<file path="src/rtl/sample2uart_tx.sv">
// Serializes one BPS-bit sample as NBYTES back-to-back 8N1 frames, MSB byte first, LSB bit first.
// Start bit leaves one cycle after accept; new samples are accepted only on an enable edge while idle.
module sample2uart_tx #(
  parameter int BPS      = 24,
  parameter int CLK_FREQ = 100_000_000,
  parameter int BAUD     = 115200
) (
  input  logic           in_clk,
  input  logic           in_rst,
  input  logic [BPS-1:0] in_sample,
  input  logic           in_sample_en,
  output logic           out_ready,
  output logic           out_tx,
  output logic           out_done
);
  localparam int CLKS_PER_BIT = CLK_FREQ / BAUD;
  localparam int NBYTES       = (BPS + 7) / 8;
  localparam int W            = NBYTES * 8;
  localparam int CNT_W        = (CLKS_PER_BIT > 1) ? $clog2(CLKS_PER_BIT) : 1;
  localparam int BYTE_W       = (NBYTES > 1) ? $clog2(NBYTES) : 1;
  localparam logic [CNT_W-1:0] CNT_LAST = CNT_W'(CLKS_PER_BIT - 1);

  typedef enum logic [1:0] {IDLE, START, DATA, STOP} state_t;

  state_t            state_q, state_d;
  logic [CNT_W-1:0]  clk_cnt_q, clk_cnt_d;
  logic [2:0]        bit_idx_q, bit_idx_d;
  logic [BYTE_W-1:0] byte_idx_q, byte_idx_d;
  logic [W-1:0]      shift_q, shift_d;
  logic              en_q;
  logic              tx_q, tx_d;
  logic              done_q, done_d;
  logic              accept, bit_end;
  logic [2:0]        bit_nxt;
  logic [7:0]        cur_byte;

  assign accept   = in_sample_en & ~en_q & (state_q == IDLE);
  assign bit_end  = (clk_cnt_q == CNT_LAST);
  assign bit_nxt  = bit_idx_q + 3'd1;
  // The byte on the wire always sits at the top; the register shifts up one byte per frame.
  assign cur_byte = shift_q[W-1 -: 8];

  always_comb begin
    state_d    = state_q;
    clk_cnt_d  = clk_cnt_q;
    bit_idx_d  = bit_idx_q;
    byte_idx_d = byte_idx_q;
    shift_d    = shift_q;
    tx_d       = tx_q;
    done_d     = 1'b0;
    if (state_q != IDLE) begin
      clk_cnt_d = bit_end ? '0 : clk_cnt_q + CNT_W'(1);
    end
    case (state_q)
      IDLE: begin
        tx_d = 1'b1;
        if (accept) begin
          state_d    = START;
          clk_cnt_d  = '0;
          byte_idx_d = BYTE_W'(NBYTES - 1);
          shift_d    = W'(in_sample);
          tx_d       = 1'b0;
        end
      end
      START: begin
        if (bit_end) begin
          state_d   = DATA;
          bit_idx_d = 3'd0;
          tx_d      = cur_byte[0];
        end
      end
      DATA: begin
        if (bit_end) begin
          if (bit_idx_q == 3'd7) begin
            state_d = STOP;
            tx_d    = 1'b1;
          end else begin
            bit_idx_d = bit_nxt;
            tx_d      = cur_byte[bit_nxt];
          end
        end
      end
      STOP: begin
        if (bit_end) begin
          if (byte_idx_q != '0) begin
            state_d    = START;
            byte_idx_d = byte_idx_q - BYTE_W'(1);
            shift_d    = shift_q << 8;
            tx_d       = 1'b0;
          end else begin
            state_d = IDLE;
            done_d  = 1'b1;
          end
        end
      end
      default: begin
        state_d = IDLE;
        tx_d    = 1'b1;
      end
    endcase
  end

  always_ff @(posedge in_clk or posedge in_rst) begin
    if (in_rst) begin
      state_q    <= IDLE;
      clk_cnt_q  <= '0;
      bit_idx_q  <= '0;
      byte_idx_q <= '0;
      shift_q    <= '0;
      en_q       <= 1'b0;
      tx_q       <= 1'b1;
      done_q     <= 1'b0;
    end else begin
      state_q    <= state_d;
      clk_cnt_q  <= clk_cnt_d;
      bit_idx_q  <= bit_idx_d;
      byte_idx_q <= byte_idx_d;
      shift_q    <= shift_d;
      en_q       <= in_sample_en;
      tx_q       <= tx_d;
      done_q     <= done_d;
    end
  end

  assign out_ready = (state_q == IDLE);
  assign out_tx    = tx_q;
  assign out_done  = done_q;

endmodule

</file>
<file path="config.mk">
export PLATFORM = asap7
export DESIGN_NAME = sample2uart_tx
export DESIGN_NICKNAME = d
export VERILOG_FILES = /design/src/rtl/sample2uart_tx.sv
export SDC_FILE = /design/constraint.sdc
export NUM_CORES = 1
export LEC_CHECK = 0
export ABC_AREA = 1
export BUFFER_PORTS_ARGS = -buffer_cell BUFx2_ASAP7_75t_R
export CAP_MARGIN = 30
export CORE_UTILIZATION = 54
export CORNER = BC
export CTS_CLUSTER_DIAMETER = 30
export CTS_CLUSTER_SIZE = 14
export DETAILED_ROUTE_END_ITERATION = 16
export GPL_TIMING_DRIVEN = 1
export PLACE_DENSITY_LB_ADDON = 0.05
export SYNTH_ARGS = -nofsm -noshare
export SYNTH_HDL_FRONTEND = slang
export SYNTH_SLANG_ARGS = --single-unit
</file>
<file path="constraint.sdc">
# times in ps, capacitances in fF
create_clock -name in_clk -period 190 [get_ports in_clk]
set_clock_uncertainty 20 [all_clocks]
set_input_delay 38 -clock in_clk [delete_from_list [all_inputs] [get_ports in_clk]]
set_output_delay 38 -clock in_clk [all_outputs]
set_load 2 [all_outputs]
</file>
==> After elaboration in Yosys (flattened, before gate mapping) <==
Cells that the tools add are included.
{ "word_totals": {"regBits": 44, "elab_cells": 71, "output_inout_bits": 3} }
{ "classes": {"n_lt_le_gt_ge": 1, "eq_ne": 12, "n_reduce_logical": 9, "bitwise": 3, "addsub": 3, "n_mux": 35} }
{ "op_table": {"columns": ["operator", "count"], "rows": [
  ["two-way mux 24 bit", 3],
  ["one-hot mux 24 bit (2 select lines)", 1],
  ["two-way mux 10 bit", 4],
  ["two-way mux 2 bit", 8],
  ["inequality test 2 bit, second input constant", 6],
  ["AND reduction 4 bit", 3],
  ["two-way mux 1 bit", 11],
  ["adder 10 x 1 -> 10 bit, second input constant", 1],
  ["equality test 10 bit, second input constant", 1],
  ["two-way mux 3 bit", 3],
  ["one-hot mux 2 bit (4 select lines)", 1],
  ["nonzero test 2 bit", 4],
  ["one-hot mux 3 bit (2 select lines)", 1],
  ["AND reduction 5 bit", 1],
  ["equality test 2 bit, second input constant", 2],
  ["< comparator 3 x 4 -> 1 bit, second input constant", 1],
  ["one-hot mux 1 bit (4 select lines)", 1],
  ["one-hot mux 2 bit (2 select lines)", 1],
  ["adder 3 x 1 -> 3 bit, second input constant", 1],
  ["binary-select mux 1 bit (select 3 bit)", 1],
  ["equality test 3 bit, second input constant", 1],
  ["bitwise AND 1 bit", 2],
  ["equality test 2 x 1 -> 1 bit, second input constant", 1],
  ["zero test 2 bit", 1],
  ["3 further kinds", 3]
]} }

==> Longest topological paths before layout <==
Gate-level depths: netlist (run 1).
{ "logic_depth": {"ltp_word": 6, "depth_mapped": 9, "ltp_nobuf": 8} }

==> Least setup slack after synthesis (run 1) <==
OpenSTA, ideal clock, no wires.
{ "synth_path": {"kind": "register -> register", "start": "register state_q[0]", "end": "register byte_idx_q[1]", "slack_ps": -23.4, "period_less_slack_ps": 213.4, "setup_time_ps": 15.4, "n_path_buf": 3, "path_stages_with_launch": 10, "arrival_ps": 178.1, "cell_sequence": "DFFASRHQNx1 -> BUFx6f -> NOR2x2 -> INVx4 -> NOR2x2 -> AO21x1 -> BUFx6f -> AND2x4 -> BUFx12f -> OAI21x1"} }
{ "synth_via": {"elab_chain_len": 4} }
{ "synth_lines": {"columns": ["item", "line", "source"], "rows": [
  ["from (decl)", "25", "state_t state_q, state_d;"],
  ["from (signal assigned)", "114", "state_q <= state_d;"],
  ["zero test 2 bit", "37, 54", null],
  ["bitwise AND 1 bit", "37", "assign accept = in_sample_en & ~en_q & (state_q == IDLE);"],
  ["inequality test 2 x 1 -> 1 bit (no line)", null, null],
  ["AND reduction 4 bit (no line)", null, null],
  ["to (signal assigned)", "117", "byte_idx_q <= byte_idx_d;"],
  ["to (decl)", "28", "logic [BYTE_W-1:0] byte_idx_q, byte_idx_d;"]
]} }
Parallel ways exist; a longest one is shown, timed or not.
A chain may end at the register's enable or synchronous reset.

==> Worst setup path in the final report (run 1) <==
{ "layout_path": {"start": "register state_q[1]", "end": "output out_ready"} }
{ "layout_via": {"elab_chain_len": 1} }
{ "layout_lines": {"columns": ["item", "line", "source"], "rows": [
  ["zero test 2 bit", "125", "assign out_ready = (state_q == IDLE);"],
  ["to (decl)", "12", "output logic out_ready,"]
]} }
No other way between the ends.

==> out/results.txt, run 1 <==
DRT iter0 DRCs: 41
Asr flop ratio synth: 1.00
Fin util: 0.740
Max Fclk: 4590 MHz
Share of cells above drive strength 1: 0.378
Routed wire length: 709 um
Outcome: complete, but fails checks
Clk buf depth: 2
Slowest Stage Delay on Critical Path: 48 ps
M3 usage: 0.172
GR peak layer: M2
CP most frequent cell: BUFx6f
M2 global-route usage: 0.189
Dpl cells: 428
Post-synthesis sequential area ratio: 0.422
Rows: 31
Vias per std cell: 5.82
Flop-to-flop setup slack: -18 ps
Arrival @ worst endpoint: 160 ps
Min Tclk post-route: 218 ps
Fillers: 380
Worst Tran Pin Value: 59.6 ps
Failing checks: setup timing
GPL Wtd Cong: 0.552
Post-DRT Antenna Nets: 0
Final Setup Violations: 36
Initial Utilization: 0.557
GRT Total Usage: 0.0843
Biggest area consumer among synthesized cells: DFFASRHQNx1
Syn_area_per_cell: 0.149 sq um
First-pass GRT wire length: 1210 um
Post-route cell area: 52.5 sq um
Via Count: 2745
Final worst setup slack: -27.7 ps
Final Power: 0.503 mW
Detail Placement HPWL: 489 um
CTS root buffer: BUFx2
Largest net degree at the start of global routing: 45
Final period util: 1.15
Critical Path End Type: primary output
Hold_ws: 3.69 ps
CTS tree: done
Die X-Extent: 10.6 um
Synth warnings: 1
CP top delay family: buffers and inverters
Reg area: 16.7 sq um
Mapped Area: 39.5 sq um
Maximum fanout along the worst path: 2
Worst Path Required: 132 ps
Skew-Pair Late Insertion Delay: 42 ps
Synth cell types: 25
Post-synth top cells: DFFASRHQNx1 (44), OAI21x1 (39), NOR2x1 (33), INVx1 (24), NAND3x1 (23)
Crit-path slowest cell: DFFASRHQNx1
CP Class: register to primary output
Total CTS buffers: 5
Setup repair after global routing missed its margin: yes
Final Non-Filler Cells: 472
Die Ht: 10.6 um
Setup Total Neg Slack: -455 ps
Final Hold Fails: 0
#FFs+latches synth: 44
Global route overflow: 0
Ports: 30
Top_reg_cell synth: DFFASRHQNx1
I/O Buffers: 29
PwrDens: 9580 nW/um^2
Drt pass-1 iters: 3
Hold WC Path Type: primary input to async pin
Inserted Diodes: 0
Grt M4 use: 0.0215
Vias in the first global route: 2668
DRC violations left: 0
Worst setup SP type: register
CORE AREA: 71.0 sq um
Max_cap viols: 0
Rel. slew slack: 0.814
Ranking of synthesized cells by area: DFFASRHQNx1 (42%), OAI21x1 (12%), NAND3x1 (9.3%), NOR2x1 (7.3%), AO21x1 (4.9%)
Yosys top cell area share: 0.422
Pins Over Slew Limit: 0
Buf/Inv on CP: 5
Cells after synthesis: 266
Nets: 436
Htree depth: 2
P&R area growth vs syn: 32.8%
Cell with the most instances after synthesis: DFFASRHQNx1
DIE AREA: 111 sq um
Crit-path cells: BUFx3 -> NAND2x2 -> INVx3 -> BUFx6f -> BUFx6f -> BUFx6f
Clk pin slew, worst setup/hold paths: 32 ps
Post-place setup slack: -7.17 ps
Dpl cell area: 47.9 sq um
Clock sinks: 44
Leak pwr: 35.5 nW
Drt wl/cell: 1.50 um
Area occupied by multi-input gates: 20.8 sq um
VDD IR max: 4.22 mV
cell type report:
| cell class | count | share of cell area |
|---|---|---|
| Clock buffer | 6 | 0.0103 |
| Clock inverter | 2 | 0.00333 |
| Inverter | 26 | 0.0250 |
| Multi-Input combinational cell | 183 | 0.395 |
| Sequential cell | 44 | 0.318 |
| Tap cell | 62 | 0.0344 |
| Tie cell | 44 | 0.0367 |
| Timing Repair Buffer | 105 | 0.177 |
worst reg2reg max path, stage delays in order (launching register included):
cell and delay [ps]:
DFFASRHQNx1 48, BUFx3 19, NOR2x2 14, INVx4 10, NOR2x2 8, AO21x1 29, BUFx10 28, NAND3x1 12
OAI21x1 7
placed cells by master, fill, tap and decap left out, types with 2 or more instances in the layout:
master       netlist  routed
OR4x1              3       3
XOR2x2             4       4
AND2x4             1       4
NOR2x2             2       5
NAND3x1           23      22
BUFx3              0      44
DFFASRHQNx1       44      44
NOR2x1            33      30
INVx1             24      19
TIEHIx1            1      44
OAI22x1            3       3
AOI21x1           11      11
INVx3              1       2
NAND2x2            1       4
OAI21x1           39      39
OA21x2             3       3
AND2x2            12      10
BUFx6f             5      12
BUFx2              7      53
NAND2x1           21      18
INVx4              1       2
INVx2              0       4
AO21x1            22      21
report_power, final:
part	switching, mW	internal (mW)	total [mW]
clock	0.121	0.0674	0.188
combinational	0.0256	0.0217	0.0474
sequential	0.000240	0.267	0.267
total	0.147	0.356	0.503
final timing paths:
kind	depth (start not counted)	startpoint	end
worst max register to register	8	state_q[1]	shift_q[13]
max in group asynchronous	4	in_rst	out_tx
worst max-delay path	6	state_q[1]	out_ready
worst min register to register	1	shift_q[17]	shift_q[17]
worst min-delay path	4	in_rst	shift_q[0]
min in group in_clk	4	in_sample[21]	shift_q[21]
logic make-up (layout without fill, tap and decap cells):
kind of cell	count (synthesis)	after routing	synth area share
other	1	44	0.00111
buffers and inverters	40	139	0.0752
AND/OR/NAND/NOR	98	100	0.266
XOR/XNOR	5	5	0.0203
flip-flops	44	44	0.422
AO/OA/AOI/OAI	78	78	0.215
registers in the layout, summed over array words and instances (netlist names):
name        cells
bit_idx_q       3
byte_idx_q      2
out_tx          1
en_q            1
out_done        1
state_q         2
shift_q        24
clk_cnt_q      10
per-layer routing:
metal  up-vias  wire, um
M2        1499       273
M7           -         0
M5           0        26
M6           0         0
M3         112       359
M1        1110         -
M4          24        49
what timing repair did:
item,4_1_cts,5_1_grt
setup buffers,10,4
cloned,3,0
resized for setup,13,13
hold endpoints to repair,52,0
hold buffers,20,0
pin swaps,6,9
endpoints found under the setup margin,38,40
(Power assumes the default switching activity.)
==> inputs of run 2 (changes only) <==
--- a/config.mk
+++ b/config.mk
@@ -15,6 +15,7 @@
 export DETAILED_ROUTE_END_ITERATION = 16
 export GPL_TIMING_DRIVEN = 1
 export PLACE_DENSITY_LB_ADDON = 0.05
+export RECOVER_POWER = 25
 export SYNTH_ARGS = -nofsm -noshare
 export SYNTH_HDL_FRONTEND = slang
 export SYNTH_SLANG_ARGS = --single-unit
==> out/results.txt, run 2 (same netlist as run 1, synthesis figures left out) <==
Outcome: complete, but fails checks
Failing checks: setup timing
Flop-to-flop setup slack: -18 ps (about the same)
Clock sinks: 44 (unchanged)
Inserted Diodes: 0 (unchanged)
Total CTS buffers: 5 (unchanged)
Via Count: 2745 (unchanged)
Setup Total Neg Slack: -455 ps (unchanged)
Final period util: 1.15 (unchanged)
First-pass GRT wire length: 1210 um (unchanged)
Reg2reg start: state_q[1]
Leak pwr: 35.4 nW (-0.24%)
Pins Over Slew Limit: 0 (unchanged)
Initial Utilization: 0.557 (unchanged)
Drt wl/cell: 1.50 um (unchanged)
Vias per std cell: 5.82 (unchanged)
CTS root buffer: BUFx2
Min Tclk post-route: 218 ps (unchanged)
Final Power: 0.503 mW (about the same)
PwrDens: 9590 nW/um^2 (about the same)
M2 WL: 273 um (unchanged)
Share of cells above drive strength 1: 0.378 (unchanged)
DIE AREA: 111 sq um (unchanged)
Most frequent cells in the layout: BUFx2 (54), DFFASRHQNx1 (44), TIEHIx1 (44), BUFx3 (44), OAI21x1 (39)
Clk pin slew, worst setup/hold paths: 30 ps (about the same)
Drt pass-1 iters: 3 (unchanged)
Skew-Pair Late Insertion Delay: 42 ps (about the same)
Final Hold Fails: 0 (unchanged)
Commonest non-fill, non-tap cell in the layout: BUFx2
Clk buf depth: 2 (unchanged)
Routed wire length: 709 um (unchanged)
Hold_ws: 5.21 ps (+1.52 ps)
Vias in the first global route: 2668 (unchanged)
Largest net degree at the start of global routing: 45 (unchanged)
Worst Path Required: 132 ps (about the same)
Global route overflow: 0 (unchanged)
CORE AREA: 71.0 sq um (unchanged)
Critical Path Source: state_q[1]
Hold WC Path Type: primary input to register
Reg area: 16.7 sq um (unchanged)
Htree depth: 2 (unchanged)
DRT iter0 DRCs: 41 (unchanged)
Max_cap viols: 0 (unchanged)
I/O Buffers: 29 (unchanged)
Fillers: 381 (+0.26%)
Area occupied by multi-input gates: 20.8 sq um (unchanged)
Max Fclk: 4590 MHz (unchanged)
GRT Total Usage: 0.0843 (unchanged)
Rows: 31 (unchanged)
Post-DRT Antenna Nets: 0 (unchanged)
Worst setup SP type: register
Rel. slew slack: 0.555 (-0.258)
Die Ht: 10.6 um (unchanged)
CP Class: register to primary output
Worst Tran Pin Value: 142 ps (+82.7 ps)
GPL Wtd Cong: 0.552 (unchanged)
Maximum fanout along the worst path: 2 (unchanged)
Top Registers: shift_q (24), clk_cnt_q (10), bit_idx_q (3)
VDD IR max: 4.22 mV (about the same)
Arrival @ worst endpoint: 160 ps (about the same)
Reg with most FFs: shift_q
DR WL M3: 359 um (unchanged)
Ports: 30 (unchanged)
HP Start: in_sample[21]
Critical Path End Type: primary output
Detail Placement HPWL: 489 um (unchanged)
Die X-Extent: 10.6 um (unchanged)
Nets: 436 (unchanged)
Final Setup Violations: 36 (unchanged)
M4 wire len: 49 um (unchanged)
Setup repair after global routing missed its margin: yes
DRC violations left: 0 (unchanged)
Number of flip-flops in the largest register: 24 (unchanged)
Final worst setup slack: -27.7 ps (unchanged)
P&R area growth vs syn: 32.6%
CTS tree: done
[run 2: changes by cell type in the layout (fill, tap and decap cells not counted)]
cell,delta
BUFx2,+1
BUFx6f,-1
[run 2: area by class of cell]
type,count,area share
Tie cell,44,0.0367
Inverter,26,0.0250
Clock inverter,2,0.00334
Timing Repair Buffer,105,0.176
Sequential cell,44,0.318
Tap cell,62,0.0345
Clock buffer,6,0.0103
Multi-Input combinational cell,183,0.396
[run 2: critical path, stage by stage (launching register included)]
cell	delay, ps
DFFASRHQNx1	48
BUFx3	19
NAND2x2	10
INVx3	6
BUFx6f	12
BUFx6f	11
BUFx6f	11
[run 2: through the flow]
step                      std cells  worst slack [ps]  instance area [sq um]   util
after detailed placement        428             -7.17                   47.9  0.674
after global routing            472             -33.6                   52.4  0.739
after global placement          428             -5.41                   47.9  0.674
final                           472             -27.7                   52.4  0.739
after CTS                       469             -26.8                   51.7  0.729
after floorplan                 309             -23.4                   41.6      -
[run 2: what timing repair did]
item,CTS,global route
resized for setup,13,13
endpoints found under the setup margin,38,40
setup buffers,10,4
hold endpoints to repair,52,0
hold buffers,20,0
pin swaps,6,9
cloned,3,0
[run 2: layer usage]
layer  share of wire  up-vias  GRT usage
M1                 -     1110          -
M2              0.39     1499      0.189
M3              0.51      112      0.172
M4             0.069       24     0.0215
M5             0.037        0     0.0296
M6                 0        0          0
M7                 0        -          0
[run 2: where the power goes]
group          switching, mW  internal [mW]  total (mW)
registers           0.000240          0.268       0.268
clock network          0.121         0.0674       0.188
logic                 0.0255         0.0211      0.0466
[run 2: final timing paths]
| kind | end | depth (start not counted) |
|---|---|---|
| hold / removal | shift_q[21] | 4 |
| min in group asynchronous | shift_q[0] | 4 |
| setup / recovery | out_ready | 6 |
| max in group asynchronous | out_tx | 4 |
| setup reg to reg | shift_q[13] | 8 |
| hold reg to reg | shift_q[17] | 1 |
==> inputs of run 3 (changes only) <==
--- a/config.mk
+++ b/config.mk
@@ -15,7 +15,6 @@
 export DETAILED_ROUTE_END_ITERATION = 16
 export GPL_TIMING_DRIVEN = 1
 export PLACE_DENSITY_LB_ADDON = 0.05
-export RECOVER_POWER = 25
 export SYNTH_ARGS = -nofsm -noshare
 export SYNTH_HDL_FRONTEND = slang
 export SYNTH_SLANG_ARGS = --single-unit
==> constraint.sdc (replaced) <==
# times in ps, capacitances in fF
create_clock -name in_clk -period 180 [get_ports in_clk]
set_clock_uncertainty 20 [all_clocks]
set_input_delay 36 -clock in_clk [delete_from_list [all_inputs] [get_ports in_clk]]
set_output_delay 36 -clock in_clk [all_outputs]
set_load 2 [all_outputs]
==> out/results.txt, run 3 (same netlist as run 1, synthesis figures left out) <==
Global route overflow: 0 (unchanged)
First-pass GRT wire length: 1300 um (+7.8%)
Max Fclk: 4610 MHz
Min Tclk post-route: 217 ps
Leak pwr: 41.8 nW (+18%)
DIE AREA: 111 sq um (unchanged)
Initial Utilization: 0.557 (unchanged)
Vias per std cell: 5.84 (+0.38%)
GRT Total Usage: 0.0911 (+0.00680)
M2 WL: 285 um (+4.4%)
Setup Total Neg Slack: -858 ps (-403 ps)
Outcome: complete, but fails checks
CP most frequent cell: BUFx6f
Total CTS buffers: 5 (unchanged)
Vias in the first global route: 2811 (+5.4%)
Fin util: 0.799 (+0.0598)
Pins Over Slew Limit: 0 (unchanged)
Rel. slew slack: 0.687 (+0.131)
Hold WC Path Type: primary input to async pin
Drt wl/cell: 1.64 um (+9.2%)
CP Class: register to primary output
Rows: 31 (unchanged)
DRT iter0 DRCs: 31 (-24%)
Number of flip-flops in the largest register: 24 (unchanged)
Post-DRT Antenna Nets: 0 (unchanged)
Top Registers: shift_q (24), clk_cnt_q (10), bit_idx_q (3)
Inserted Diodes: 0 (unchanged)
CORE AREA: 71.0 sq um (unchanged)
Crit-path slowest cell: DFFASRHQNx1
Final period util: 1.21
Reg with most FFs: shift_q
Critical Path End Type: primary output
Post-route cell area: 56.7 sq um (+8.1%)
Worst Tran Pin Value: 100 ps (-42.1 ps)
Final Setup Violations: 43 (+19%)
Via Count: 2884 (+5.1%)
Htree depth: 2 (unchanged)
Nets: 458 (+5.0%)
M4 wire len: 53 um (+8.2%)
Largest net degree at the start of global routing: 20 (-56%)
GPL Wtd Cong: 0.548 (-0.81%)
VDD IR max: 4.90 mV (+16%)
Most frequent cells in the layout: BUFx2 (53), BUFx3 (53), DFFASRHQNx1 (44), TIEHIx1 (44), OAI21x1 (39)
Max_cap viols: 0 (unchanged)
Detail Placement HPWL: 533 um (+8.9%)
Slowest Stage Delay on Critical Path: 51 ps (+3 ps)
Final worst setup slack: -37.1 ps (-9.40 ps)
Final Hold Fails: 0 (unchanged)
Drt pass-1 iters: 3 (unchanged)
Setup repair after global routing missed its margin: yes
Clk buf depth: 2 (unchanged)
Ports: 30 (unchanged)
Failing checks: setup timing
CTS root buffer: BUFx2
Worst Path Required: 124 ps (-8 ps)
Dpl cell area: 48.6 sq um (+1.5%)
Clock sinks: 44 (unchanged)
PwrDens: 9520 nW/um^2 (-0.74%)
Fillers: 344 (-9.7%)
Worst setup SP type: register
Clk pin slew, worst setup/hold paths: 32 ps (about the same)
Arrival @ worst endpoint: 161 ps (about the same)
CTS tree: done
Die Ht: 10.6 um (unchanged)
I/O Buffers: 29 (unchanged)
P&R area growth vs syn: 43.4%
Maximum fanout along the worst path: 2 (unchanged)
Share of cells above drive strength 1: 0.444 (+0.0664)
Skew-Pair Late Insertion Delay: 41 ps (about the same)
Die X-Extent: 10.6 um (unchanged)
Routed wire length: 810 um (+14%)
DRC violations left: 0 (unchanged)
DR WL M3: 447 um (+25%)
Crit-path cells: BUFx6f -> NAND2x2 -> INVx3 -> BUFx6f -> BUFx6f -> BUFx6f
run 3: cell count changes in the layout (fill, tap and decap cells not counted), sizes merged:
| cell | change |
|---|---|
| AND2 | +1 |
| BUF | +21 |
run 3: stage by stage:
step | cells | worst slack, ps | power, mW | hold WS, ps
floorplan | 309 | -33.3 | 0.316 | 6.03
global placement | 434 | -15.6 | 0.335 | 18.3
detailed placement | 434 | -19.8 | 0.335 | 18.7
CTS | 478 | -36.5 | 0.541 | 2.78
global route | 494 | -43.0 | 0.557 | 0.0524
finish | 494 | -37.1 | 0.539 | 2.52
run 3: layer usage:
layer  up-vias  GRT usage  share of wire
M1        1151          -              -
M2        1586      0.198           0.35
M3         126      0.197           0.55
M4          21     0.0215          0.065
M5           0     0.0239          0.030
M6           0          0              0
M7           -          0              0
run 3: final timing paths:
check | to | depth (start not counted) | from | slack [ps]
max | out_ready | 6 | state_q[1] | -37
min | shift_q[0] | 3 | in_rst | 3
max reg2reg | byte_idx_q[1] | 8 | state_q[1] | -26
min reg2reg | shift_q[21] | 1 | shift_q[21] | 20
max in group asynchronous | shift_q[16] | 4 | in_rst | 77
min in group in_clk | shift_q[18] | 4 | in_sample[18] | 3
run 3: what timing repair did:
item                                    4_1_cts  5_1_grt
pin swaps                                    20       18
setup buffers                                12       16
hold endpoints to repair                     18        0
gates resized for setup                      37       16
endpoints found under the setup margin       42       43
hold buffers                                 20        0
cloned                                        5        2
run 3: layout make-up:
class / count / area [sq um] / share of cell area
Inverter: 26 / 1.33 / 0.0234
Clock buffer: 6 / 0.539 / 0.00952
Clock inverter: 2 / 0.175 / 0.00309
Sequential cell: 44 / 16.7 / 0.294
Tap cell: 62 / 1.81 / 0.0319
Multi-Input combinational cell: 184 / 22.1 / 0.389
Tie cell: 44 / 1.92 / 0.0340
Timing Repair Buffer: 126 / 12.2 / 0.215
run 3: power breakdown:
group / leakage [nW] / total (mW) / internal, mW / switching, mW
logic: 36.0 / 0.0556 / 0.0258 / 0.0298
registers: 5.37 / 0.282 / 0.282 / 0.000299
clock network: 0.500 / 0.202 / 0.0714 / 0.130
total: 41.8 / 0.539 / 0.379 / 0.160
run 3: worst max-delay path: cells and delay by family (launching register included):
family / cells / cell delay [ps]
buffers and inverters: 5 / 59
flip-flops: 1 / 51
AND/OR/NAND/NOR: 1 / 10
